## src/rtl/pipeline_ctrl.sv

```systemverilog
// Hazard/sequencing controller for the 5-stage RV32I pipeline: load-use stalls, branch flushes, dmem waits.
// Define PIPE_PERF_CNT_EN to build the STALL_CNT/FLUSH_CNT performance counters (tied to zero otherwise).
module pipeline_ctrl #(
  parameter int unsigned MAX_WAIT = 16
) (
  input  logic        CLK,
  input  logic        RST,
  input  logic [4:0]  RS1_ID,
  input  logic [4:0]  RS2_ID,
  input  logic        USE_RS1_ID,
  input  logic        USE_RS2_ID,
  input  logic [4:0]  RD_DE,
  input  logic [1:0]  MemRead_DE,
  input  logic        BR_TAKEN_E,
  input  logic        DMEM_REQ_M,
  input  logic        DMEM_ACK,
  output logic        PC_EN,
  output logic        PC_SEL,
  output logic        FD_EN,
  output logic        DE_EN,
  output logic        EM_EN,
  output logic        MW_EN,
  output logic        FD_FLUSH,
  output logic        DE_FLUSH,
  output logic        MW_FLUSH,
  output logic        ERR,
  output logic [31:0] STALL_CNT,
  output logic [31:0] FLUSH_CNT
);

  typedef enum logic [1:0] {RUN, LU_STALL, MEM_WAIT} state_e;

  localparam logic [7:0] MAX_WAIT_C = 8'(MAX_WAIT);

  state_e     state_q, state_d;
  logic [7:0] wait_cnt_q, wait_cnt_d;
  logic       err_q, err_d;
  logic       lu, ms;
  logic       br_flush, lu_bubble;

  assign lu = (MemRead_DE != 2'b00) && (RD_DE != 5'd0) &&
              ((USE_RS1_ID && (RS1_ID == RD_DE)) || (USE_RS2_ID && (RS2_ID == RD_DE)));
  assign ms = DMEM_REQ_M && !DMEM_ACK;

  always_comb begin
    state_d    = state_q;
    wait_cnt_d = wait_cnt_q;
    err_d      = err_q;
    PC_EN      = 1'b1;
    PC_SEL     = 1'b0;
    FD_EN      = 1'b1;
    DE_EN      = 1'b1;
    EM_EN      = 1'b1;
    MW_EN      = 1'b1;
    FD_FLUSH   = 1'b0;
    DE_FLUSH   = 1'b0;
    MW_FLUSH   = 1'b0;
    br_flush   = 1'b0;
    lu_bubble  = 1'b0;
    case (state_q)
      RUN, LU_STALL: begin
        state_d = RUN;
        if (ms) begin
          {PC_EN, FD_EN, DE_EN, EM_EN} = 4'b0000;
          MW_FLUSH   = 1'b1;
          state_d    = MEM_WAIT;
          wait_cnt_d = 8'd1;
        end else if (BR_TAKEN_E) begin
          br_flush = 1'b1;
        end else if (lu && (state_q == RUN)) begin
          // In LU_STALL the ID/EX slot is already a bubble, so no re-stall
          lu_bubble = 1'b1;
          state_d   = LU_STALL;
        end
      end
      MEM_WAIT: begin
        if (!DMEM_ACK) begin
          {PC_EN, FD_EN, DE_EN, EM_EN} = 4'b0000;
          MW_FLUSH   = 1'b1;
          wait_cnt_d = (wait_cnt_q == 8'hFF) ? 8'hFF : wait_cnt_q + 8'd1;
          // ERR rises together with wait_cnt reaching MAX_WAIT
          if (wait_cnt_d == MAX_WAIT_C) err_d = 1'b1;
        end else begin
          wait_cnt_d = 8'd0;
          state_d    = RUN;
          if (BR_TAKEN_E) begin
            br_flush = 1'b1;
          end else if (lu) begin
            lu_bubble = 1'b1;
            state_d   = LU_STALL;
          end
        end
      end
      default: state_d = RUN;
    endcase
    if (br_flush) begin
      PC_SEL   = 1'b1;
      FD_FLUSH = 1'b1;
      DE_FLUSH = 1'b1;
    end
    if (lu_bubble) begin
      PC_EN    = 1'b0;
      FD_EN    = 1'b0;
      DE_FLUSH = 1'b1;
    end
    if (RST) begin
      {PC_EN, PC_SEL, FD_EN, DE_EN, EM_EN, MW_EN} = 6'b000000;
      {FD_FLUSH, DE_FLUSH, MW_FLUSH}              = 3'b000;
      br_flush  = 1'b0;
      lu_bubble = 1'b0;
    end
  end

  always_ff @(posedge CLK or posedge RST) begin
    if (RST) begin
      state_q    <= RUN;
      wait_cnt_q <= 8'd0;
      err_q      <= 1'b0;
    end else begin
      state_q    <= state_d;
      wait_cnt_q <= wait_cnt_d;
      err_q      <= err_d;
    end
  end

  assign ERR = err_q;

`ifdef PIPE_PERF_CNT_EN
  logic [31:0] stall_cnt_q, stall_cnt_d;
  logic [31:0] flush_cnt_q, flush_cnt_d;

  always_comb begin
    stall_cnt_d = stall_cnt_q + (PC_EN ? 32'd0 : 32'd1);
    flush_cnt_d = flush_cnt_q;
    if (br_flush)       flush_cnt_d = flush_cnt_q + 32'd2;
    else if (lu_bubble) flush_cnt_d = flush_cnt_q + 32'd1;
  end

  always_ff @(posedge CLK or posedge RST) begin
    if (RST) begin
      stall_cnt_q <= 32'd0;
      flush_cnt_q <= 32'd0;
    end else begin
      stall_cnt_q <= stall_cnt_d;
      flush_cnt_q <= flush_cnt_d;
    end
  end

  assign STALL_CNT = stall_cnt_q;
  assign FLUSH_CNT = flush_cnt_q;
`else
  assign STALL_CNT = 32'h0;
  assign FLUSH_CNT = 32'h0;
`endif

endmodule

```

## config.mk

```make
export PLATFORM = asap7
export DESIGN_NAME = pipeline_ctrl
export DESIGN_NICKNAME = d
export VERILOG_FILES = /design/src/rtl/pipeline_ctrl.sv
export SDC_FILE = /design/constraint.sdc
export NUM_CORES = 1
export LEC_CHECK = 0
export BUFFER_PORTS_ARGS = -buffer_cell BUFx3_ASAP7_75t_R
export CORE_MARGIN = 1.2
export CORE_UTILIZATION = 43
export CORNER = TC
export DETAILED_ROUTE_END_ITERATION = 8
export PLACE_DENSITY = 0.81
export SETUP_SLACK_MARGIN = 40.0
export SYNTH_ARGS = -nofsm -noshare
export SYNTH_HDL_FRONTEND = slang
export SYNTH_SLANG_ARGS = --single-unit
```

## constraint.sdc

```tcl
# times in ps, capacitances in fF
create_clock -name CLK -period 290 [get_ports CLK]
set_input_delay 72.5 -clock CLK [delete_from_list [all_inputs] [get_ports CLK]]
set_output_delay 72.5 -clock CLK [all_outputs]
set_load 1 [all_outputs]
```

## asap7_excerpts/config.mk

```make
# Excerpt of asap7/config.mk
# A value set with ?= is a default, which the design's own settings replace.
export DONT_USE_CELLS          = *x1p*_ASAP7* *xp*_ASAP7*
export DONT_USE_CELLS          += SDF* ICG*
export IO_PLACER_H             ?= M4
export IO_PLACER_V             ?= M5
export PLACE_DENSITY ?= 0.60
export MIN_ROUTING_LAYER       ?= M2
export MIN_CLK_ROUTING_LAYER   ?= M4
export MAX_ROUTING_LAYER       ?= M7
```

## asap7_excerpts/tech.lef

```lef
# Excerpt of asap7/lef/asap7_tech_1x_201209.lef
LAYER M2
  TYPE ROUTING ;
  DIRECTION HORIZONTAL ;
  WIDTH 0.018 ;
  PITCH 0.045 0.036 ;
END M2
LAYER M3
  TYPE ROUTING ;
  DIRECTION VERTICAL ;
  PITCH 0.036 ;
  WIDTH 0.018 ;
END M3
LAYER M4
  TYPE ROUTING ;
  DIRECTION HORIZONTAL ;
  PITCH 0.048 ;
  WIDTH 0.024 ;
END M4
LAYER M5
  TYPE ROUTING ;
  DIRECTION VERTICAL ;
  PITCH 0.048 ;
  WIDTH 0.024 ;
END M5
LAYER M6
  TYPE ROUTING ;
  DIRECTION HORIZONTAL ;
  PITCH 0.064 ;
  WIDTH 0.032 ;
END M6
LAYER M7
  TYPE ROUTING ;
  DIRECTION VERTICAL ;
  PITCH 0.064 ;
  WIDTH 0.032 ;
  TYPE ROUTING ;
  DIRECTION VERTICAL ;
END M7
# Excerpt of asap7/lef/asap7sc7p5t_28_R_1x_220121a.lef
SITE asap7sc7p5t
  CLASS CORE ;
  SIZE 0.054 BY 0.270 ;
END asap7sc7p5t
```

## asap7_excerpts/setRC.tcl

```tcl
# Excerpt of asap7/setRC.tcl
# kohm/um and fF/um, for estimates until the routed wires are extracted.
set_layer_rc -layer M2 -resistance 4.62311E-02 -capacitance 1.84542E-01
set_layer_rc -layer M3 -resistance 3.63251E-02 -capacitance 1.53955E-01
set_layer_rc -layer M4 -resistance 2.03083E-02 -capacitance 1.89434E-01
set_layer_rc -layer M5 -resistance 1.93005E-02 -capacitance 1.71593E-01
set_layer_rc -layer M6 -resistance 1.18619E-02 -capacitance 1.76146E-01
set_layer_rc -layer M7 -resistance 1.25311E-02 -capacitance 1.47030E-01
set_wire_rc -signal -resistance 3.23151E-02 -capacitance 1.73323E-01
set_wire_rc -clock -resistance 5.13971E-02 -capacitance 1.44549E-01
```

## asap7_excerpts/cells.lib

```liberty
/* Parts of the Liberty data used for synthesis and timing (excerpt, values as in the source).
   Cells: for some kinds of gate, the type with the most total area after synthesis of run 1. It
   also covers part of the worst setup path after layout of run 1. Delay tables are given for some
   arcs of that path, cut to the rows and columns near its slews and loads. Of an arc's conditions,
   only those that set its delay on the path are kept. All files have the units and conditions of
   the first. Everything else is left out. */
/* asap7/lib/NLDM/asap7sc7p5t_AO_RVT_TT_nldm_211120.lib.gz */
library (asap7sc7p5t_AO_RVT_TT_nldm_211120) {
  delay_model : table_lookup;
  capacitive_load_unit (1,ff);
  leakage_power_unit : "1pW";
  time_unit : "1ps";
  voltage_unit : "1V";
  input_threshold_pct_fall : 50;
  input_threshold_pct_rise : 50;
  nom_temperature : 25;
  nom_voltage : 0.7;
  output_threshold_pct_fall : 50;
  output_threshold_pct_rise : 50;
  slew_lower_threshold_pct_fall : 10;
  slew_lower_threshold_pct_rise : 10;
  slew_upper_threshold_pct_fall : 90;
  slew_upper_threshold_pct_rise : 90;
  operating_conditions (PVT_0P7V_25C) {
    process : 1;
    temperature : 25;
    voltage : 0.7;
  }
  lu_table_template (delay_template_7x7_x1) {
    variable_1 : input_net_transition;
    variable_2 : total_output_net_capacitance;
  }
  cell (AO32x1_ASAP7_75t_R) {
    area : 0.11664;
    pin (Y) {
      direction : output;
      function : "(A1 * A2 * A3) + (B1 * B2)";
      timing () {
        related_pin : "B2";
        timing_sense : positive_unate;
        timing_type : combinational;
        when : "(A1 * A2 * !A3 * B1)";
        cell_fall (delay_template_7x7_x1) {
          index_1 ("5, 10, 20");
          index_2 ("1.44, 2.88");
          values ( \
            "32.1138, 37.8189", \
            "33.5554, 39.3002", \
            "36.674, 42.4203" \
          );
        }
      }
    }
    pin (A1) {
      direction : input;
      capacitance : 0.502399;
      rise_capacitance : 0.498511;
      fall_capacitance : 0.502399;
    }
    pin (A2) {
      direction : input;
      capacitance : 0.416872;
      rise_capacitance : 0.416872;
      fall_capacitance : 0.413182;
    }
    pin (A3) {
      direction : input;
      capacitance : 0.465327;
      rise_capacitance : 0.465327;
      fall_capacitance : 0.461051;
    }
    pin (B1) {
      direction : input;
      capacitance : 0.443051;
      rise_capacitance : 0.443051;
      fall_capacitance : 0.443037;
    }
    pin (B2) {
      direction : input;
      capacitance : 0.401133;
      rise_capacitance : 0.401133;
      fall_capacitance : 0.395474;
    }
  }
  cell (AO33x2_ASAP7_75t_R) {
    area : 0.1458;
    pin (Y) {
      direction : output;
      function : "(A1 * A2 * A3) + (B1 * B2 * B3)";
      timing () {
        related_pin : "B1";
        timing_sense : positive_unate;
        timing_type : combinational;
        when : "(A1 * A2 * !A3 * B2 * B3)";
        cell_fall (delay_template_7x7_x1) {
          index_1 ("10, 20, 40");
          index_2 ("1.44, 2.88");
          values ( \
            "39.2148, 43.3715", \
            "42.0579, 46.2213", \
            "48.757, 53.0119" \
          );
        }
      }
    }
    pin (A1) {
      direction : input;
      capacitance : 0.492687;
      rise_capacitance : 0.487809;
      fall_capacitance : 0.492687;
    }
    pin (A2) {
      direction : input;
      capacitance : 0.428966;
      rise_capacitance : 0.428966;
      fall_capacitance : 0.426029;
    }
    pin (A3) {
      direction : input;
      capacitance : 0.462165;
      rise_capacitance : 0.462165;
      fall_capacitance : 0.45874;
    }
    pin (B1) {
      direction : input;
      capacitance : 0.525446;
      rise_capacitance : 0.525077;
      fall_capacitance : 0.525446;
    }
    pin (B2) {
      direction : input;
      capacitance : 0.467888;
      rise_capacitance : 0.467888;
      fall_capacitance : 0.460805;
    }
    pin (B3) {
      direction : input;
      capacitance : 0.489034;
      rise_capacitance : 0.489034;
      fall_capacitance : 0.481269;
    }
  }
}
/* asap7/lib/NLDM/asap7sc7p5t_INVBUF_RVT_TT_nldm_220122.lib.gz */
library (asap7sc7p5t_INVBUF_RVT_TT_nldm_211120) {
  lu_table_template (delay_template_7x7_x1) {
    variable_1 : input_net_transition;
    variable_2 : total_output_net_capacitance;
  }
  cell (BUFx2_ASAP7_75t_R) {
    area : 0.0729;
    leakage_power () {
      value : 136.426;
    }
    pin (Y) {
      direction : output;
      function : "A";
    }
    pin (A) {
      direction : input;
      capacitance : 0.534279;
      rise_capacitance : 0.534279;
      fall_capacitance : 0.53423;
    }
  }
  cell (BUFx3_ASAP7_75t_R) {
    area : 0.08748;
    pin (Y) {
      direction : output;
      function : "A";
      timing () {
        related_pin : "A";
        timing_sense : positive_unate;
        timing_type : combinational;
        cell_fall (delay_template_7x7_x1) {
          index_1 ("10, 20");
          index_2 ("1.44, 2.88, 5.76");
          values ( \
            "18.3329, 20.5664, 24.3236", \
            "22.0225, 24.2364, 27.9728" \
          );
        }
      }
    }
    pin (A) {
      direction : input;
      capacitance : 0.62959;
      rise_capacitance : 0.62959;
      fall_capacitance : 0.629566;
    }
  }
  cell (INVx1_ASAP7_75t_R) {
    area : 0.04374;
    leakage_power () {
      value : 51.1588;
    }
    pin (Y) {
      direction : output;
      function : "!A";
    }
    pin (A) {
      direction : input;
      capacitance : 0.619928;
      rise_capacitance : 0.619928;
      fall_capacitance : 0.619647;
    }
  }
}
/* asap7/lib/NLDM/asap7sc7p5t_SEQ_RVT_TT_nldm_220123.lib */
library (asap7sc7p5t_SEQ_RVT_TT_nldm_220123) {
  cell (DFFASRHQNx1_ASAP7_75t_R) {
    area : 0.37908;
    leakage_power () {
      value : 288.555;
    }
    pin (QN) {
      direction : output;
      function : "IQN";
    }
    pin (CLK) {
      direction : input;
      capacitance : 0.462899;
      rise_capacitance : 0.462899;
      fall_capacitance : 0.461096;
    }
    pin (D) {
      direction : input;
      capacitance : 0.561679;
      rise_capacitance : 0.561679;
      fall_capacitance : 0.558755;
    }
    pin (RESETN) {
      direction : input;
      capacitance : 0.73979;
      rise_capacitance : 0.73979;
      fall_capacitance : 0.737324;
    }
    pin (SETN) {
      direction : input;
      capacitance : 1.07945;
      rise_capacitance : 1.07724;
      fall_capacitance : 1.07945;
    }
    ff (IQN,IQNN) {
      clear : "!SETN";
      clocked_on : "CLK";
      next_state : "!D";
      preset : "!RESETN";
    }
  }
}
/* asap7/lib/NLDM/asap7sc7p5t_SIMPLE_RVT_TT_nldm_211120.lib.gz */
library (asap7sc7p5t_SIMPLE_RVT_TT_nldm_211120) {
  lu_table_template (delay_template_7x7_x1) {
    variable_1 : input_net_transition;
    variable_2 : total_output_net_capacitance;
  }
  cell (AND4x1_ASAP7_75t_R) {
    area : 0.10206;
    pin (Y) {
      direction : output;
      function : "(A * B * C * D)";
      timing () {
        related_pin : "A";
        timing_sense : positive_unate;
        timing_type : combinational;
        cell_fall (delay_template_7x7_x1) {
          index_1 ("5, 10");
          index_2 ("0.72, 1.44, 2.88");
          values ( \
            "14.0248, 16.6808, 21.5421", \
            "15.8828, 18.5594, 23.438" \
          );
        }
      }
    }
    pin (A) {
      direction : input;
      capacitance : 0.59462;
      rise_capacitance : 0.593463;
      fall_capacitance : 0.59462;
    }
    pin (B) {
      direction : input;
      capacitance : 0.552521;
      rise_capacitance : 0.552521;
      fall_capacitance : 0.541169;
    }
    pin (C) {
      direction : input;
      capacitance : 0.549304;
      rise_capacitance : 0.549304;
      fall_capacitance : 0.53609;
    }
    pin (D) {
      direction : input;
      capacitance : 0.567779;
      rise_capacitance : 0.567779;
      fall_capacitance : 0.554802;
    }
  }
  cell (XNOR2x2_ASAP7_75t_R) {
    area : 0.16038;
    leakage_power () {
      value : 236.537;
    }
    pin (Y) {
      direction : output;
      function : "(A * B) + (!A * !B)";
      timing () {
        related_pin : "B";
        timing_sense : negative_unate;
        timing_type : combinational;
        when : "!A";
        cell_fall (delay_template_7x7_x1) {
          index_1 ("10, 20, 40");
          index_2 ("1.44, 2.88");
          values ( \
            "35.6131, 39.2336", \
            "38.2382, 41.883", \
            "42.1618, 45.8018" \
          );
        }
      }
    }
    pin (A) {
      direction : input;
      capacitance : 0.972655;
      rise_capacitance : 0.968393;
      fall_capacitance : 0.972655;
    }
    pin (B) {
      direction : input;
      capacitance : 0.940348;
      rise_capacitance : 0.940348;
      fall_capacitance : 0.83577;
    }
  }
}
```

The excerpt's cells in the synthesized netlist of run 1
{"cell_type": "BUFx2", "n": 69, "total_area_um2": 5.030}
{"cell_type": "DFFASRHQNx1", "n": 11, "total_area_um2": 4.170}
{"cell_type": "XNOR2x2", "n": 10, "total_area_um2": 1.604}
{"cell_type": "INVx1", "n": 16, "total_area_um2": 0.700}
{"cell_type": "AND4x1", "n": 3, "total_area_um2": 0.306}
{"cell_type": "AO32x1", "n": 2, "total_area_um2": 0.233}
{"cell_type": "AO33x2", "n": 1, "total_area_um2": 0.146}
{"cell_type": "types not in the excerpt (21)", "n": 53, "total_area_um2": 5.686}
{"cell_type": "all cells", "n": 165, "total_area_um2": 17.875}

Worst setup path after layout of run 1, arc by arc
Loads are pin plus wire capacitance. Wire resistance can move a delay away from a plain table lookup.
{"block": "layout_path_start", "kind": "input to output", "port_arrival_ps": 72.5}
{"cell_type": "BUFx4f", "arc": "A to Y", "edges": "rise to rise", "wire_delay_in_ps": 0.1, "input_transition_ps": 0.5, "fanout": 3, "load_fF": 3.09, "cell_delay_ps": 15.0, "out_arrival_ps": 87.6}
{"cell_type": "XNOR2x2", "arc": "B to Y", "edges": "rise to fall", "wire_delay_in_ps": 0.6, "input_transition_ps": 11.3, "fanout": 1, "load_fF": 0.88, "cell_delay_ps": 34.5, "out_arrival_ps": 122.7}
{"cell_type": "AND4x1", "arc": "A to Y", "edges": "fall to fall", "wire_delay_in_ps": 0.1, "input_transition_ps": 9.9, "fanout": 1, "load_fF": 0.47, "cell_delay_ps": 14.9, "out_arrival_ps": 137.7}
{"cell_type": "AO32x1", "arc": "B2 to Y", "edges": "fall to fall", "wire_delay_in_ps": 0.0, "input_transition_ps": 6.8, "fanout": 3, "load_fF": 2.22, "cell_delay_ps": 35.7, "out_arrival_ps": 173.4}
{"cell_type": "AO33x2", "arc": "B1 to Y", "edges": "fall to fall", "wire_delay_in_ps": 0.1, "input_transition_ps": 22.2, "fanout": 1, "load_fF": 0.71, "cell_delay_ps": 40.7, "out_arrival_ps": 214.2}
{"cell_type": "BUFx3", "arc": "A to Y", "edges": "fall to fall", "wire_delay_in_ps": 0.1, "input_transition_ps": 12.8, "fanout": 1, "load_fF": 1.49, "cell_delay_ps": 19.4, "out_arrival_ps": 233.6}
{"block": "layout_capture", "arrival_ps": 233.8, "required_ps": 217.5, "slack_ps": -16.3}

==> reports/metrics.cfg, run 1 <==
[drt]
final_antenna_net_count=0
routed_wl_um=423
top_layer=M5
dr_wl_m4_um=52
post_drt_wl_per_cell_um=1.58
viasPerCell=5.25
drt-initial-drc-count=34
route.m3.wl_um=189
vias=1401
drc=0
drt_first_pass_iters=3
m2_length_um=130

[sta]
min_period_over_period=1.06
relSlewSlack=0.830
hold_viol=0
finClkSkew_ps=2.73
rsz0062_at_grt=true
fmax_mhz=3260
setup_viol=4
post-route-min-period_ps=306
holdWs_ps=33.0
final_max_slew_viol_count=0
worst_slack_ps=-16.3
tightest_slew_ps=54.4
fin_setup_tns_ps=-35.5

[global_route]
grt_max_degree=11
grt_first_pass_wirelength_um=612
overflow=0
grt_usage=0.0626
first_global_vias=1375

[power]
vdd_drop_max_uv=1890
leakage_nw=16.6
p_per_area_nw_per_um2=5530

[logic_synthesis]
synth_cell_type_count=28
ys_warn_count=1
yosysTopAreaCell=BUFx2
ys_seq_area_frac=0.233
ys_seq_elements=11
synth_area_um2=17.9
synth.top_cell.area_share=0.281
avgSynthCellArea_um2=0.108
synth_area_leaders=BUFx2 28%, DFFASRHQNx1 23%, XNOR2x2 9.0%
syn_inst=165

[layout]
n_antenna_cell=0
finish.instance_area_um2=22.6
layout_commonest_cell=TIELOx1
drive_gt1_frac=0.362
fin_nets=246
final_cell_mix=64 x TIELOx1, 39 x BUFx3, 14 x INVx1
areaGrowthSynthToFinish_pct=26.3
fin_util=0.571

[placement]
place_hpwl_um=343
portBuffers=33
place_ws_ps=-19.3
place_area_um2=20.8
routabilityCongestion=0.531

[worst_setup_path]
critical_path.max_stage_delay_ps=41
crit_type=input pin to output pin
cp.arrival_ps=234
cp-end-kind=output pin
crit_slowest_cell=AO33x2
cp_max_fo=3
path_delay_family=compound AO/OA/AOI/OAI gates
critPathLaunchType=input pin
cp_num_buf_inv=2
required_ps=218
crit_chain=BUFx4f > XNOR2x2 > AND4x1 > AO32x1 > AO33x2 > BUFx3

[clocking]
clk-insertion-delay-late_ps=41
cts_tree=done
root_buffer=BUFx2
cts.sinks=11
cts-htree-levels=1
cts_buffers=3
clockBufferDepth=2
clkTransAtPathRegs_ps=22
cts_hold_buffers=0

[floorplanning]
io_pins=98
die_h_um=8.85
placement_rows=23
start_util=0.452
die_w_um=8.85
die-area_um2=78.3
core_area_um2=39.6

[run_status]
violations=negative setup slack
run_status=finished, violations left

[flow_run]
max_cap_viol_count=0

[min_path]
hold_class=input pin to asynchronous set/reset pin

==> through the flow <==
stage	power, W	std cells
floorplan	0.0000843	238
global placement	0.0000881	254
detailed placement	0.0000884	254
CTS	0.000121	263
global route	0.000130	267
finish	0.000125	267
==> layer usage <==
metal	GRT usage	vias up
M5	0.0441	0
M1	-	524
M3	0.118	131
M6	0	0
M2	0.109	686
M7	0	-
M4	0.0392	60
==> worst paths after layout <==
check,slack [ps],endpoint,startpoint,cells after the start
max,-16,DE_FLUSH,RD_DE[3],6
min,33,state_q[1],RST,2
max reg2reg,46,wait_cnt_q[5],state_q[1],6
min reg2reg,56,ERR,ERR,1
max in group asynchronous,206,wait_cnt_q[6],RST,3
min in group CLK,56,ERR,ERR,1
==> registers in the layout (all words and copies together) (netlist names) <==
| name | cells |
|---|---|
| wait_cnt_q | 8 |
| ERR | 1 |
| state_q | 2 |
==> timing repair <==
action / in CTS / in global routing
gates resized for setup: 15 / 3
setup buffers: 5 / 4
endpoints found under the setup margin: 14 / 12
pin swaps: 16 / 6
==> cell type report <==
class / count / area, um^2
fillers: 233 / 17.0
tie cells: 75 / 3.28
multi-input cells: 66 / 7.79
well taps: 46 / 1.34
inverters: 16 / 0.758
clock buffers: 4 / 0.292
flip-flops and latches: 11 / 4.17
repair buffers: 49 / 4.96
==> logic make-up after synthesis <==
logic type,after synthesis,share of synthesized area
AND/OR/NAND/NOR,28,0.147
other,2,0.00489
AO/OA/AOI/OAI,28,0.197
buffers and inverters,86,0.329
flip-flops,11,0.233
XOR/XNOR,10,0.0897
==> synth_stat cells, drive strengths merged <==
library cell / count
AND2: 3
AND3: 5
AND4: 3
AO21: 5
AO22: 1
AO32: 5
AO33: 1
AOI21: 1
AOI22: 2
AOI221: 1
BUF: 70
DFFASRHQN: 11
INV: 16
NAND2: 5
NOR2: 1
OA21: 1
OA22: 2
OAI21: 5
OAI22: 4
OR2: 2
OR3: 3
OR4: 3
OR5: 3
TIEHI: 1
TIELO: 1
XNOR2: 10
==> power by group <==
group	total (W)	internal, W	switching [W]
clock	0.0000296	0.0000140	0.0000156
combinational	0.0000627	0.0000329	0.0000298
sequential	0.0000325	0.0000312	0.00000134
Power figures use the tool's default switching activity.
==> run 2: changes to the inputs <==
- PLACE_DENSITY: 0.81 -> unset
- PLACE_DENSITY_LB_ADDON: unset -> 0.2
==> run 2 against run 1 <==
Against the previous run: the run still ends with negative setup slack unresolved; worst setup slack gained 0.56 ps; sequential power is essentially flat; die area is the same; global-route usage grew 0.26 points; non-clock buffer count shrank 3; hold slack gained 19 ps; total power shrank 0.92%; flip-flop and latch count is the same; highest routed layer unchanged.
==> reports/metrics.cfg, run 2 (synthesis results as in run 1) <==
[run_status]
run_status=finished, violations left
violations=negative setup slack

[power]
leakage_nw=16.2
p_per_area_nw_per_um2=5540
vdd_drop_max_uv=1850

[sta]
fmax_mhz=3270
finClkSkew_ps=3.23
min_period_over_period=1.05
rsz0062_at_grt=true
tightest_slew_ps=53.2
setup_viol=4
holdWs_ps=52.3
hold_viol=0
relSlewSlack=0.834
final_max_slew_viol_count=0
worst_slack_ps=-15.8
post-route-min-period_ps=306

[clocking]
clockBufferDepth=2
cts_tree=done
cts_hold_buffers=0
cts.sinks=11
cts_buffers=3
cts-htree-levels=1
root_buffer=BUFx2
clkTransAtPathRegs_ps=23
clk-insertion-delay-late_ps=41

[worst_setup_path]
crit_path_start=RD_DE[3]
crit_type=input pin to output pin
worstReg2RegEnd=wait_cnt_q[3]
critical_path.max_stage_delay_ps=41
rr_worst_depth=6
cp.arrival_ps=233
cp_max_fo=3
crit_slowest_cell=AO33x2
reg2reg_setup_slack_ps=47
crit_chain=BUFx4f > XNOR2x2 > AND4x1 > AO32x1 > AO33x2 > BUFx3
required_ps=218
cp-end-kind=output pin
critPathLaunchType=input pin
r2r_start=state_q[0]

[placement]
portBuffers=33
place_ws_ps=-19.1
routabilityCongestion=0.503
place_hpwl_um=360

[drt]
post_drt_wl_per_cell_um=1.59
routed_wl_um=421
final_antenna_net_count=0
drt-initial-drc-count=35
viasPerCell=5.29
drc=0
drt_first_pass_iters=2
vias=1397

[flow_run]
max_cap_viol_count=0

[layout]
top_register=wait_cnt_q
drive_gt1_frac=0.353
fin_util=0.564
n_antenna_cell=0
largest_register_ffs=8
areaGrowthSynthToFinish_pct=24.9
layout_commonest_cell=TIELOx1
final_cell_mix=64 x TIELOx1, 36 x BUFx3, 14 x INVx1
fin_nets=243

[floorplanning]
die_h_um=8.85
die-area_um2=78.3
io_pins=98
core_area_um2=39.6
placement_rows=23
start_util=0.452
die_w_um=8.85

[global_route]
overflow=0
grt_first_pass_wirelength_um=641
first_global_vias=1446
grt_usage=0.0653
grt_max_degree=13

[min_path]
hold_class=input pin to asynchronous set/reset pin

==> run 2: cell types whose count changed in the layout (fill, tap and decap cells not counted), sizes merged <==
cell  delta
BUF      -3
==> run 2: how the worst max path moves through the flow <==
stage	end	depth (start not counted)
after floorplan	PC_EN	5
after global placement	DE_FLUSH	6
after detailed placement	DE_FLUSH	6
after CTS	DE_FLUSH	6
after global routing	DE_FLUSH	5
final	DE_FLUSH	6
==> run 2: per-stage QoR <==
step	setup TNS (ps)	std cells	total power [W]	area, um^2
after floorplan	0	238	0.0000843	21.2
after global placement	-40.2	255	0.0000887	20.9
after detailed placement	-39.9	255	0.0000890	20.9
after CTS	-39.1	263	0.000122	22.1
after global routing	-76.4	264	0.000129	22.3
final	-35.9	264	0.000124	22.3
==> run 2: layout make-up <==
class	instances	area (um^2)
clock buffer	4	0.292
fill	248	17.2
inverter	16	0.758
multi-input combinational	66	7.79
sequential	11	4.17
tap	46	1.34
tie	75	3.28
timing repair buffer	46	4.69
==> run 2: critical path, delay by kind of cell <==
kind	cells	cell delay (ps)
AOI/OAI and AO/OA	2	77
xor gates and xnor gates	1	34
buffers and inverters	2	34
and+or+nand+nor	1	15
==> run 2: what timing repair did <==
action / 4_1_cts / 5_1_grt
endpoints found under the setup margin: 14 / 13
setup buffers: 4 / 1
pin swaps: 16 / 4
resized for setup: 15 / 3
==> run 2: power by group <==
part / switching [W] / internal [W] / leakage [nW]
combinational: 0.0000294 / 0.0000318 / 14.2
sequential: 0.00000132 / 0.0000312 / 1.69
clock: 0.0000160 / 0.0000140 / 0.273
total: 0.0000467 / 0.0000770 / 16.2
==> run 2: layer usage <==
metal	up-vias	wire, um	global-route usage
M5	0	60	0.0524
M4	64	58	0.0407
M3	132	185	0.124
M2	683	115	0.107
M7	-	0	0
M6	0	0	0
M1	518	-	-
==> run 3: changes to the inputs <==
- CORE_UTILIZATION: 43 -> 39
- clock period: 290 -> 250 ps (I/O delays scaled with it)
==> run 3 against run 2 <==
Against the previous run: the flow still finishes with violations (negative setup slack); hold slack got worse by 28 ps; total power increased by 18%; flip-flop and latch count unchanged; first-iteration DRC count decreased by 51%; worst setup slack got worse by 28 ps; global-route usage decreased by 0.70 points; utilization decreased by 2.0 points; cell count increased by 6.4%; cell area increased by 5.8%; sequential share of layout area decreased by 1.0 points; die area increased by 7.4%; combinational power increased by 23%; largest power group unchanged; highest routed layer unchanged.
==> reports/metrics.cfg, run 3 (synthesis results as in run 1) <==
[clocking]
cts_tree=done
clk-insertion-delay-late_ps=40
cts.sinks=11
root_buffer=BUFx2
cts_buffers=3
clockBufferDepth=2
clkTransAtPathRegs_ps=20
cts-htree-levels=1

[drt]
m2_length_um=124
viasPerCell=5.15
vias=1446
route.m3.wl_um=181
drt_first_pass_iters=4
final_antenna_net_count=0
drc=0
routed_wl_um=407
dr_wl_m4_um=45
drt-initial-drc-count=17
post_drt_wl_per_cell_um=1.45

[placement]
portBuffers=33
routabilityCongestion=0.505
place_ws_ps=-39.9
dp.cells=269
place_hpwl_um=358

[global_route]
first_global_vias=1505
grt_max_degree=11
grt_first_pass_wirelength_um=646
overflow=0
grt_usage=0.0582

[sta]
final_max_slew_viol_count=0
fin_setup_tns_ps=-230
min_period_over_period=1.18
post-route-min-period_ps=294
relSlewSlack=0.832
hold_viol=0
setup_viol=8
fmax_mhz=3400
finClkSkew_ps=2.22
worst_slack_ps=-43.9
rsz0062_at_grt=true
tightest_slew_ps=53.9
holdWs_ps=23.8

[worst_setup_path]
required_ps=188
crit_type=flip-flop to output pin
cp.arrival_ps=231
critPathLaunchType=flip-flop
cp_max_fo=4
cp-end-kind=output pin

[layout]
nFillCells=263
fin_nets=258
largest_register_ffs=8
areaGrowthSynthToFinish_pct=32.1
drive_gt1_frac=0.408
layout_commonest_cell=TIELOx1
n_antenna_cell=0
finalNonFillerCells=281
top_register=wait_cnt_q
final_cell_mix=64 x TIELOx1, 54 x BUFx3, 13 x INVx1

[floorplanning]
placement_rows=24
die-area_um2=84.1
start_util=0.412
core_area_um2=43.4
io_pins=98
die_w_um=9.17
die_h_um=9.17

[min_path]
hold_class=input pin to asynchronous set/reset pin

[power]
vdd_drop_max_uv=1480
p_per_area_nw_per_um2=6190
leakage_nw=18.6

[run_status]
violations=negative setup slack
run_status=finished, violations left

[flow_run]
max_cap_viol_count=0

[run 3: repair_timing]
action	CTS	global route
resized for setup	5	2
pin swaps	10	9
hold buffers	0	0
setup buffers	6	2
endpoints found under the setup margin	17	18
[run 3: layout make-up]
type                    instances  area [um^2]  area share
multi-input cells              66         7.90       0.335
repair buffers                 61         5.74       0.243
flip-flops and latches         11         4.17       0.177
tie cells                      75         3.28       0.139
well taps                      48         1.40      0.0593
inverters                      16        0.831      0.0352
clock buffers                   4        0.292      0.0123
[run 3: critical path, stage by stage (launching register included)]
cell,delay (ps)
DFFASRHQNx1,71
AND2x2,28
AO21x2,28
AOI21x1,15
AO33x2,30
BUFx3,18
[run 3: worst paths after layout]
path | startpoint | to | slack (ps) | cells past startpoint
max | state_q[1] | DE_FLUSH | -44 | 5
min | RST | wait_cnt_q[4] | 24 | 2
max reg2reg | state_q[0] | wait_cnt_q[7] | 3 | 7
min reg2reg | ERR | ERR | 55 | 1
max in group asynchronous | RST | state_q[1] | 174 | 3
min in group CLK | ERR | ERR | 55 | 1
[run 3: stage by stage]
step                      cell area, um^2   power, W  utilization
after floorplan                      21.6  0.0000997            -
after global placement               22.3   0.000108        0.514
after detailed placement             22.3   0.000108        0.514
after CTS                            23.3   0.000145        0.538
after global routing                 23.6   0.000153        0.544
final                                23.6   0.000146        0.544
[run 3: per-layer routing]
metal / share of wire / track usage
M7: 0 / 0
M6: 0 / 0
M5: 0.14 / 0.0490
M4: 0.11 / 0.0266
M3: 0.44 / 0.109
M2: 0.30 / 0.102
[run 3: report_power, final]
part	total (W)	leakage [nW]	internal (W)	switching, W
Sequential	0.0000379	1.69	0.0000362	0.00000163
Clock	0.0000332	0.273	0.0000162	0.0000170
Combinational	0.0000752	16.6	0.0000396	0.0000355
